## src/rtl/overlap_window_writer.sv

```systemverilog
// Purpose: packs IMDCT samples in pairs and writes whole windows into a ring of slots in the overlap/add sample RAM.
// Latency: RAM write is registered, valid the cycle after the odd sample is accepted; seq_done shares that cycle with the final write.
// Backpressure: sample_ready drops only at a window boundary when every slot is occupied, and returns one cycle after a slot is freed.
module overlap_window_writer #(
   parameter int windowSize = 1024,
   parameter int wordLength = 16,
   parameter int numSlots   = 3,
   parameter int addrWidth  = 11
) (
   input  logic                    clk,
   input  logic                    rst,
   input  logic [wordLength-1:0]   sample_in,
   input  logic                    sample_valid,
   output logic                    sample_ready,
   output logic                    mem_wr_en,
   output logic [addrWidth-1:0]    mem_wr_addr,
   output logic [2*wordLength-1:0] mem_wr_data,
   output logic                    seq_done,
   output logic [1:0]              seq_slot,
   output logic [15:0]             seq_count,
   input  logic                    seq_release,
   output logic [1:0]              slots_used
);

   localparam int HALF  = windowSize / 2;
   localparam int IDX_W = (HALF > 1) ? $clog2(HALF) : 1;

   localparam logic [IDX_W-1:0]     LAST_IDX   = IDX_W'(HALF - 1);
   localparam logic [1:0]           LAST_SLOT  = 2'(numSlots - 1);
   localparam logic [2:0]           NUM_SLOTS3 = 3'(numSlots);
   localparam logic [addrWidth-1:0] HALF_A     = addrWidth'(HALF);

   typedef enum logic [1:0] {
      FILL_LO = 2'd0,
      FILL_HI = 2'd1,
      WAIT    = 2'd2
   } state_t;

   state_t                  r_state;
   logic [wordLength-1:0]   r_lo;
   logic [IDX_W-1:0]        r_word_idx;
   logic [1:0]              r_wr_slot;
   logic [1:0]              r_slots_used;
   logic                    r_mem_wr_en;
   logic [addrWidth-1:0]    r_mem_wr_addr;
   logic [2*wordLength-1:0] r_mem_wr_data;
   logic                    r_seq_done;
   logic [1:0]              r_seq_slot;
   logic [15:0]             r_seq_count;

   logic                    w_ready;
   logic                    w_accept;
   logic                    w_write;
   logic                    w_last_word;
   logic                    w_complete;
   logic                    w_release;
   logic [2:0]              w_slots_next;
   logic [addrWidth-1:0]    w_addr;

   // Handshake and window-boundary decode; a release against an empty ring is dropped.
   assign w_ready     = (r_state != WAIT);
   assign w_accept    = sample_valid && w_ready;
   assign w_write     = w_accept && (r_state == FILL_HI);
   assign w_last_word = (r_word_idx == LAST_IDX);
   assign w_complete  = w_write && w_last_word;
   assign w_release   = seq_release && (r_slots_used != 2'd0);

   // Word address of the pair being written: slot base plus word offset inside the window.
   assign w_addr = ({{(addrWidth-2){1'b0}}, r_wr_slot} * HALF_A)
                 + {{(addrWidth-IDX_W){1'b0}}, r_word_idx};

   // Net occupancy after this edge; a completion and a release in the same cycle cancel.
   always_comb begin
      w_slots_next = {1'b0, r_slots_used};
      if (w_complete && !w_release) begin
         w_slots_next = {1'b0, r_slots_used} + 3'd1;
      end else if (w_release && !w_complete) begin
         w_slots_next = {1'b0, r_slots_used} - 3'd1;
      end
   end

   // Fill state machine: latches the even sample, steps word index and slot, parks in WAIT when the ring is full.
   always_ff @(posedge clk or negedge rst) begin
      if (!rst) begin
         r_state    <= FILL_LO;
         r_lo       <= '0;
         r_word_idx <= '0;
         r_wr_slot  <= 2'd0;
      end else begin
         case (r_state)
            FILL_LO: begin
               if (w_accept) begin
                  r_lo    <= sample_in;
                  r_state <= FILL_HI;
               end
            end
            FILL_HI: begin
               if (w_accept) begin
                  if (w_last_word) begin
                     r_word_idx <= '0;
                     r_wr_slot  <= (r_wr_slot == LAST_SLOT) ? 2'd0 : r_wr_slot + 2'd1;
                     r_state    <= (w_slots_next < NUM_SLOTS3) ? FILL_LO : WAIT;
                  end else begin
                     r_word_idx <= r_word_idx + 1'b1;
                     r_state    <= FILL_LO;
                  end
               end
            end
            WAIT: begin
               if ({1'b0, r_slots_used} < NUM_SLOTS3) begin
                  r_state <= FILL_LO;
               end
            end
            default: begin
               r_state <= FILL_LO;
            end
         endcase
      end
   end

   // RAM write port: one-cycle strobe, address and packed pair held between writes.
   always_ff @(posedge clk or negedge rst) begin
      if (!rst) begin
         r_mem_wr_en   <= 1'b0;
         r_mem_wr_addr <= '0;
         r_mem_wr_data <= '0;
      end else begin
         r_mem_wr_en <= w_write;
         if (w_write) begin
            r_mem_wr_addr <= w_addr;
            r_mem_wr_data <= {sample_in, r_lo};
         end
      end
   end

   // Sequence bookkeeping: completion pulse, completed slot, running count and ring occupancy.
   always_ff @(posedge clk or negedge rst) begin
      if (!rst) begin
         r_seq_done   <= 1'b0;
         r_seq_slot   <= 2'd0;
         r_seq_count  <= 16'd0;
         r_slots_used <= 2'd0;
      end else begin
         r_seq_done   <= w_complete;
         r_slots_used <= w_slots_next[1:0];
         if (w_complete) begin
            r_seq_slot  <= r_wr_slot;
            r_seq_count <= r_seq_count + 16'd1;
         end
      end
   end

   assign sample_ready = w_ready;
   assign mem_wr_en    = r_mem_wr_en;
   assign mem_wr_addr  = r_mem_wr_addr;
   assign mem_wr_data  = r_mem_wr_data;
   assign seq_done     = r_seq_done;
   assign seq_slot     = r_seq_slot;
   assign seq_count    = r_seq_count;
   assign slots_used   = r_slots_used;

endmodule

```

## config.mk

```make
export PLATFORM = ihp-sg13g2
export DESIGN_NAME = overlap_window_writer
export DESIGN_NICKNAME = d
export VERILOG_FILES = /design/src/rtl/overlap_window_writer.sv
export SDC_FILE = /design/constraint.sdc
export NUM_CORES = 1
export LEC_CHECK = 0
export BUFFER_PORTS_ARGS = -buffer_cell sg13g2_buf_4
export CORE_AREA = 22 22 140 143
export DETAILED_ROUTE_END_ITERATION = 6
export DIE_AREA = 0 0 162 165
export GPL_TIMING_DRIVEN = 1
export PLACE_DENSITY = 0.87
export SLEW_MARGIN = 20
export SYNTH_ARGS = -nofsm -noshare
export SYNTH_HDL_FRONTEND = slang
export SYNTH_SLANG_ARGS = --single-unit
```

## constraint.sdc

```tcl
create_clock -name clk -period 1.3 [get_ports clk]
set_input_delay 0.13 -clock clk [delete_from_list [all_inputs] [get_ports clk]]
set_output_delay 0.13 -clock clk [all_outputs]
set_load 0.02 [all_outputs]
```

**Word-level counts from Yosys, hierarchy flattened**

Index checks and enable logic that the tools add are counted.
W data, S select, Z words.

- Add/subtract/negate cells: 6
- Equal/unequal tests: 8
- Mux-type cells: 10
- $lt $le $gt $ge: 2
- Reduce and logical (&&, ||, !) cells: 14

Operators by type and width:

| operator | number |
|---|---|
| $add A16 B1 Y16 const B | 1 |
| $mux W2 | 6 |
| $add A11 B9 Y11 | 1 |
| $add A9 B1 Y9 const B | 1 |
| $eq A9 B9 Y1 const B | 1 |
| $mux W9 | 1 |
| $ne A2 B2 Y1 const B | 4 |
| $logic_and A1 B1 Y1 | 6 |
| $mux W3 | 2 |
| $pmux W2 S3 | 1 |
| $reduce_and A3 Y1 | 2 |
| $eq A2 B2 Y1 const B | 2 |
| $reduce_and A2 Y1 | 2 |
| $add A2 B1 Y3 const B | 1 |
| $lt A3 B2 Y1 const B | 1 |
| $sub A2 B1 Y3 const B | 1 |
| $add A2 B1 Y2 const B | 1 |
| $eq A2 B1 Y1 const B | 1 |
| $logic_not A1 Y1 | 2 |
| $logic_not A2 Y1 | 1 |
| $lt A2 B2 Y1 const B | 1 |
| $reduce_bool A2 Y1 | 1 |

- Flip-flop bits (word level): 94
- Logic and storage cells: 51
- Output and inout port bits: 66
- Input bits: 20

**Depth between registers and ports, before layout**

Gate-level depths: netlist of run 1.

- Depth in word-level cells: 13
- Depth in mapped cells: 6

**Worst setup path before layout of run 1**

Ideal clock, no wire load.

- Path kind: register to register
- From: register r_word_idx[6]
- To: register r_seq_slot[0], in the netlist seq_slot[0]
- Path buffers: 1
- Setup time: 122 ps
- Setup slack: 122 ps
- Clock period less this slack: 1178 ps
- Data arrival time: 1056 ps
- Cell stages (with the launch flop): 5
- Required time: 1178 ps
- Path through: dfrbpq_1 -> nand4_1 -> nor4_2 -> buf_8 -> mux2_1

- Cells in the longest elaborated chain, start to end: 2

Ends and longest elaborated chain:

| what | line | RTL |
|---|---|---|
| start, declared | 41 | `logic [IDX_W-1:0] r_word_idx;` |
| start signal, assigned | 104 | `r_word_idx <= r_word_idx + 1'b1;` |
| $eq A9 B9 Y1 | 64 | `assign w_last_word = (r_word_idx == LAST_IDX);` |
| $logic_and A1 B1 Y1 | 65 | `assign w_complete = w_write && w_last_word;` |
| named net w_complete | 55 | `logic w_complete;` |
| end signal, assigned | 147 | `r_seq_slot <= r_wr_slot;` |
| end, declared | 48 | `logic [1:0] r_seq_slot;` |

The timed path passes the listed nets, and every way through them passes these cells.
A chain may end at the register's enable or synchronous reset.

**Worst setup path in the final report of run 1**

- From: input port sample_valid
- To: register r_seq_count[11], in the netlist seq_count[11]

- Cells in the longest elaborated chain, start to end: 3

Ends and longest elaborated chain:

| what | line | RTL |
|---|---|---|
| start, declared | 13 | `input logic sample_valid,` |
| $logic_and A1 B1 Y1 | 62 | `assign w_accept = sample_valid && w_ready;` |
| $logic_and A1 B1 Y1 | 63 | `assign w_write = w_accept && (r_state == FILL_HI);` |
| $logic_and A1 B1 Y1 | 65 |  |
| end signal, assigned | 148 | `r_seq_count <= r_seq_count + 16'd1;` |
| end, declared | 49 | `logic [15:0] r_seq_count;` |

No other way between the ends.

==> impl_metrics.tcl, run 1 <==
set metrics [dict create \
    fin_skew_ns 0.005317 \
    dr_wl_metal4_um 79 \
    h-tree-depth 4 \
    synth_warnings 1 \
    mappedNetlistNets 281 \
    min_period_ns 1.214 \
    clk_path_buf_depth 2 \
    dieArea_sq_um 26730 \
    grt_pass1_wl_um 19130 \
    hpwl_um 9544 \
    dp_slack_ns 0.02084 \
    status "finished with violations" \
    core_sq_um 13780 \
    max_freq_mhz 823.8 \
    cts_root_buf "buf_4" \
    rows 31 \
    hold_viol 0 \
    drv_fanout 1 \
    syn-cell-area_sq_um 6773 \
    worstHoldPathType "input pin to flop" \
    clkSinkCount 94 \
    final_antenna_net_count 0 \
    via_per_inst 5.677 \
    overflow 0 \
    tns_ns 0 \
    syn_avg_cell_area_sq_um 25.95 \
    violations "max-fanout violations" \
    metal3_length_um 5415 \
    place_inst 377 \
    layout.nets 438 \
    crit_required_ns 1.52 \
    top_layer "Metal4" \
    finalInstanceArea_sq_um 8972 \
    drv_slew 0 \
    switchingPower_mw 2.048 \
    die_height_um 165 \
    switching_share 0.2142 \
    syn_inst 261 \
    setup_ws_ns 0.08614 \
    design.portCount 86 \
    ys_seq_elements 94 \
    grt_pass1_vias 2664 \
    power_frac_comb 0.241 \
    initial_core_util 0.4915 \
    wl_metal2_um 6810 \
    p_seq_frac 0.591 \
    layout_commonest_cell "dfrbpq_1" \
    start_kind "input pin" \
    diodes 0 \
    tightest_slew_ns 0.3508 \
    timing.final.crit_share 0.9337 \
    critical_path_class "input pin to flop" \
    vias 2373 \
    end_kind "flop" \
    setup_viol 0 \
    tap_cells 0 \
    drt_wl_total_um 12310 \
    grt_max_degree 17 \
    synth_cell_types 23 \
    routedWlPerCell_um 29.44 \
    post-route-util 0.6511 \
    holdWs_ns 0.06760 \
    layoutNonFillerInstCount 418 \
    cts_tree "done" \
    drc 0 \
    leakage_nw 386.0 \
    clock_latency_ns 0.34 \
    path_clk_slew_ns 0.03 \
    dr.pass1.iters 4 \
    max_slew_margin 0.8601 \
    p_total_mw 9.561 \
    area_growth_pct 32.47 \
    cts_buffers 17 \
    worst-path-max-fanout 8 \
    cap_violations 0 \
    crit_arrival_ns 1.43 \
    antenna_found_initial 0 \
    clockPowerShare 0.168 \
    peakVddDrop_v 0.01283 \
    mostFrequentLayoutCells "dfrbpq_1, buf_4, mux2_1" \
    track_usage 0.06532 \
    postPlaceCellArea_sq_um 8236 \
    ys_seq_area_frac 0.6799 \
    place_congestion 0.5548 \
    fillers 588 \
    io_buffers 85 \
    internal_power_mw 7.513 \
    power_density_nw_per_um2 1066 \
    die_w_um 162 \
    layout-drive-gt1-share 0.2703 \
    first_iter_violations 67 \
]
-- critical path: stages --
cell	delay [ns]
dlygate4sd3_1	0.35
buf_4	0.10
nand3b_1	0.12
buf_1	0.10
nor3_1	0.11
buf_2	0.14
buf_2	0.13
nand4_1	0.13
xnor2_1	0.12
-- area by class of cell --
class / instances / area [sq um] / area share
timing repair buffer: 148 / 1889 / 0.2105
clock inverter: 2 / 10.89 / 0.001213
clock buffer: 17 / 391.9 / 0.04368
inverter: 10 / 54.43 / 0.006067
sequential: 94 / 4605 / 0.5132
multi-input combinational: 147 / 2021 / 0.2253
-- per-layer routing --
| metal | vias up | GRT usage |
|---|---|---|
| Metal1 | 1293 | - |
| Metal3 | 14 | 0.1002 |
| Metal2 | 1066 | 0.1695 |
| Metal4 | 0 | 0.0006981 |
| Metal5 | - | 0 |
-- path summary, 6_finish.rpt --
kind                          startpoint        endpoint  slack [ns]  depth (start not counted)
setup / recovery            sample_valid   seq_count[11]        0.09                          9
max in group asynchronous            rst         r_lo[8]        0.40                          4
hold reg to reg            seq_count[15]   seq_count[15]        0.28                          1
setup reg to reg           r_word_idx[0]   seq_count[11]        0.09                          7
min in group asynchronous            rst  mem_wr_addr[7]        0.37                          2
hold / removal               seq_release      r_state[1]        0.07                          4
-- kinds of logic (layout without fill, tap and decap cells) --
group                  Yosys count  after routing  synth area share
multiplexers                    57             57            0.1527
AND/OR/NAND/NOR                 51             51           0.07099
flip-flops                      94             94            0.6799
AO/OA/AOI/OAI                   12             12           0.01688
buffers and inverters           20            177           0.02170
XOR/XNOR                        27             27           0.05786
-- power groups by stage --
stage	clock network, mW	logic [mW]	registers (mW)
finish	1.61	2.30	5.65
global route	1.73	2.46	5.74
CTS	1.63	2.32	5.66
detailed placement	0	2.25	5.70
global placement	0	2.19	5.66
floorplan	0	0.830	5.93
-- flip-flops by register name (all words and copies together), names as in the netlist --
register     flops
r_lo            16
r_state          2
mem_wr_data     32
r_word_idx       9
slots_used       2
seq_slot         2
mem_wr_en        1
seq_done         1
r_wr_slot        2
seq_count       16
mem_wr_addr     11
-- cells in the mapped netlist, drive strengths merged --
cell type  instances  area share
dfrbpq            94        0.68
o21ai              8       0.011
and2               3      0.0040
nor4               1      0.0032
mux2              57        0.15
nor2b              4      0.0054
nor3               3      0.0051
and3               1      0.0019
xnor2             24       0.051
nand2             12       0.013
a221oi             1      0.0021
nand4             10       0.016
inv               10      0.0080
xor2               3      0.0064
nand3             11       0.015
buf               10       0.014
a21oi              3      0.0040
nor2               5      0.0054
nand3b             1      0.0019
-- timing repair --
action	in CTS	in global routing
resized for setup	0	2
endpoints found under the hold margin	33	0
setup buffers	3	1
pin swaps	1	1
endpoints found under the setup margin	1	12
hold buffers	18	0
No activity file was read; power rests on OpenSTA's default activity.
==> run 2, diff against run 1 <==
CTS_BUF_LIST = sg13g2_buf_4   (was default)
==> impl_metrics.tcl, run 2 (synthesized netlist as in run 1, its figures left out) <==
set metrics [dict create \
    status "finished with violations" \
    violations "max-fanout violations" \
    place_congestion 0.5548 \
    worstHoldPathType "input pin to flop" \
    io_buffers 85 \
    multiInputGateArea_sq_um 2021 \
    cts_buffers 17 \
    rows 31 \
    finalInstanceArea_sq_um 8540 \
    routedWlPerCell_um 29.39 \
    layout.nets 420 \
    min_delay_path_depth 2 \
    area_growth_pct 26.09 \
    largest_reg_flops 32 \
    cpPeakStageDelay_ns 0.24 \
    leakage_nw 400.6 \
    core_sq_um 13780 \
    cp_num_buf_inv 3 \
    h-tree-depth 4 \
    clk_path_buf_depth 2 \
    design.portCount 86 \
    start_kind "flop" \
    grt_pass1_wl_um 18060 \
    cp_top_family "buffers and inverters" \
    min_period_ns 1.237 \
    hold_viol 0 \
    crit_arrival_ns 1.40 \
    initial_core_util 0.4915 \
    max_freq_mhz 808.6 \
    tns_ns 0 \
    fin_skew_ns 0.006279 \
    timing.final.crit_share 0.9513 \
    dr.pass1.iters 4 \
    die_height_um 165 \
    power_density_nw_per_um2 1047 \
    fillers 621 \
    vias 2327 \
    post-route-util 0.6198 \
    path_clk_slew_ns 0.05 \
    first_iter_violations 78 \
    dieArea_sq_um 26730 \
    critical_path_class "flop to flop" \
    setup_viol 0 \
    max_slew_margin 0.8583 \
    drv_slew 0 \
    drv_fanout 1 \
    crit_required_ns 1.46 \
    drc 0 \
    overflow 0 \
    seq_area_sq_um 4605 \
    die_w_um 162 \
    drt_wl_total_um 11750 \
    grt_pass1_vias 2567 \
    clock_latency_ns 0.29 \
    worst-path-max-fanout 8 \
    path_depth 7 \
    diodes 0 \
    cts_tree "done" \
    layoutNonFillerInstCount 400 \
    peakVddDrop_v 0.01255 \
    clkSinkCount 94 \
    tap_cells 0 \
    final_antenna_net_count 0 \
    path_cells "nand4_1 > buf_4 > nor3_1 > buf_2 > buf_2 > nand4_1 > xnor2_1" \
    grt_max_degree 17 \
    place_inst 377 \
    via_per_inst 5.818 \
    layout-drive-gt1-share 0.2800 \
    tightest_slew_ns 0.3553 \
    antenna_found_initial 0 \
    track_usage 0.06116 \
    p_total_mw 8.941 \
    r2r_cells 7 \
    hpwl_um 9544 \
    mostFrequentLayoutCells "buf_4, dfrbpq_1, mux2_1" \
    cap_violations 0 \
    cts_root_buf "buf_4" \
    layout_commonest_cell "buf_4" \
    postPlaceCellArea_sq_um 8236 \
    end_kind "flop" \
    crit_slowest_cell "dfrbpq_1" \
]
-- run 2: timing repair --
action,in CTS,in global routing
hold buffers,0,1
setup endpoints to repair,0,30
setup buffers,0,3
gates resized for setup,0,1
hold endpoints to repair,0,1
-- run 2: area by class of cell --
cell class              count  area share
flip-flops and latches     94      0.5392
multi-input cells         147      0.2367
repair buffers            130      0.1876
clock buffers              17     0.02889
inverters                  10    0.006373
clock inverters             2    0.001275
-- run 2: final timing paths --
path	from	slack [ns]	endpoint
setup / recovery	r_word_idx[0]	0.06	seq_count[11]
hold / removal	sample_in[0]	0.03	r_lo[0]
setup reg to reg	r_word_idx[0]	0.06	seq_count[11]
hold reg to reg	r_state[1]	0.28	r_state[0]
max in group asynchronous	rst	0.75	mem_wr_data[2]
min in group asynchronous	rst	0.04	mem_wr_addr[7]
-- run 2: stage by stage --
step	hold slack [ns]	setup slack, ns
floorplan	0.2270	0.1215
global placement	0.2601	0.08788
detailed placement	0.2707	0.02084
CTS	0.01866	0.01066
global route	0.004708	-0.02685
finish	0.03290	0.06335
-- run 2: power by group --
group          switching [mW]  total (mW)  internal (mW)
clock network           0.584        1.07          0.482
registers               0.379        5.63           5.25
logic                   0.957        2.24           1.29
total                    1.92        8.94           7.02
-- run 2: routing by layer --
layer	wire (um)	vias to the layer above	GRT usage	part of all wire
Metal5	0	-	0	0
Metal4	97	0	0.0006981	0.0083
Metal3	5354	23	0.1006	0.46
Metal2	6302	1050	0.1496	0.54
Metal1	-	1254	-	-
==> run 3, diff against run 2 <==
CORE_AREA = 22 22 134 137   (was 22 22 140 143)
DIE_AREA = 0 0 156 159   (was 0 0 162 165)
PLACE_DENSITY = 0.94   (was 0.87)
==> impl_metrics.tcl, run 3 (synthesized netlist as in run 1, its figures left out) <==
set metrics [dict create \
    status "finished with violations" \
    violations "max-fanout violations" \
    layoutNonFillerInstCount 403 \
    timing.final.crit_share 0.9274 \
    end_kind "flop" \
    final_antenna_net_count 0 \
    layout-drive-gt1-share 0.2928 \
    dieArea_sq_um 24800 \
    reg2reg_to "seq_slot[0]" \
    switchingPower_mw 1.918 \
    drv_slew 0 \
    reg2reg_setup_slack_ns 0.09 \
    clockPowerShare 0.118 \
    switching_share 0.2143 \
    die_height_um 159 \
    first_iter_violations 70 \
    tap_cells 0 \
    power_frac_comb 0.253 \
    clk_path_buf_depth 2 \
    initial_core_util 0.5340 \
    h-tree-depth 4 \
    layout.nets 423 \
    setup_viol 0 \
    dp_slack_ns 0.03072 \
    postPlaceCellArea_sq_um 8295 \
    holdWs_ns 0.03537 \
    min_period_ns 1.206 \
    drv_fanout 1 \
    crit_arrival_ns 1.37 \
    path_cells "nand3b_1 > buf_1 > nor4_2 > buf_8 > buf_2 > mux2_1" \
    cts_root_buf "buf_4" \
    core_sq_um 12680 \
    clock_latency_ns 0.28 \
    drt_wl_total_um 11960 \
    design.portCount 86 \
    diodes 0 \
    internal_power_mw 7.032 \
    vias 2321 \
    fillers 549 \
    io_buffers 85 \
    hold_viol 0 \
    setup.worst_path.start "r_state[1]" \
    crit_slowest_cell "dfrbpq_1" \
    critical_path_class "flop to flop" \
    multiInputGateArea_sq_um 2021 \
    p_seq_frac 0.629 \
    crit_required_ns 1.47 \
    holdPathEnd "r_state[0]" \
    start_kind "flop" \
    place_congestion 0.5385 \
    tightest_slew_ns 0.3255 \
    grt_pass1_wl_um 18470 \
    max_freq_mhz 829.4 \
    clkSinkCount 94 \
    max_slew_margin 0.8702 \
    rows 30 \
    area_growth_pct 27.22 \
    grt_max_degree 17 \
    p_total_mw 8.951 \
    mostFrequentLayoutCells "buf_4, dfrbpq_1, mux2_1" \
    rsz0062_at_grt "no" \
    dr.pass1.iters 4 \
    worst-path-max-fanout 8 \
    r2r_cells 6 \
    cts_buffers 17 \
    tns_ns 0 \
    min_delay_path_depth 3 \
    setup_ws_ns 0.09438 \
    post-route-util 0.6794 \
    cpPeakStageDelay_ns 0.20 \
    cap_violations 0 \
    via_per_inst 5.759 \
    fin_skew_ns 0.006842 \
    timing.rr.start "r_state[1]" \
    cts_tree "done" \
    routedWlPerCell_um 29.68 \
    place_inst 377 \
    power_density_nw_per_um2 1039 \
    largest_reg_flops 32 \
    finalInstanceArea_sq_um 8617 \
    grt_pass1_vias 2544 \
    seq_area_sq_um 4607 \
    track_usage 0.06687 \
    overflow 0 \
    antenna_found_initial 0 \
    worstHoldPathType "input pin to flop" \
    die_w_um 156 \
    drc 0 \
    hpwl_um 9713 \
    min_from "sample_valid" \
    leakage_nw 325.6 \
    peakVddDrop_v 0.02078 \
    path_clk_slew_ns 0.05 \
    layout_commonest_cell "buf_4" \
]
[run 3: cell types whose count changed in the layout (fill, tap and decap cells not counted)]
cell	change
dfrbpq_2	+1
buf_1	-2
buf_8	+3
buf_2	+2
dfrbpq_1	-1
[run 3: power groups by stage]
| stage | Sequential, mW | Clock (mW) | Combinational [mW] |
|---|---|---|---|
| 6_report | 5.63 | 1.05 | 2.27 |
| 5_1_grt | 5.70 | 1.19 | 2.43 |
| 2_1_floorplan | 5.93 | 0 | 0.830 |
| 3_5_place_dp | 5.69 | 0 | 2.28 |
| 3_3_place_gp | 5.64 | 0 | 2.22 |
| 4_1_cts | 5.64 | 1.08 | 2.30 |
[run 3: area by class of cell]
cell class	instances	area share
clock buffer	17	0.02864
clock inverter	2	0.001263
inverter	10	0.006317
multi-input combinational	147	0.2346
sequential	94	0.5346
timing repair buffer	133	0.1946
[run 3: worst max path at each step]
| stage | to | cells after the start |
|---|---|---|
| 6_report | seq_slot[0] | 6 |
| 5_1_grt | seq_count[9] | 5 |
| 4_1_cts | mem_wr_data[1] | 5 |
| 3_5_place_dp | mem_wr_data[7] | 5 |
| 3_3_place_gp | mem_wr_data[18] | 5 |
| 2_1_floorplan | seq_slot[0] | 4 |
[run 3: timing repair]
item,in CTS,in global routing
endpoints found under the hold margin,0,1
resized for setup,0,2
setup buffers,0,6
endpoints found under the setup margin,0,17
hold buffers,0,1
[run 3: worst max-delay path, delay by kind of cell, from the launching register on]
family / cells / cell delay [ns]
buf+inv: 3 / 0.37
flops: 1 / 0.20
mux: 1 / 0.18
simple gates: 2 / 0.35
[run 3: per-layer routing]
metal | wire (um) | share of wire | vias up | track usage
Metal1 | - | - | 1266 | -
Metal2 | 6561 | 0.55 | 1049 | 0.1674
Metal3 | 5370 | 0.45 | 6 | 0.1065
Metal4 | 29 | 0.0024 | 0 | 0
Metal5 | 0 | 0 | - | 0
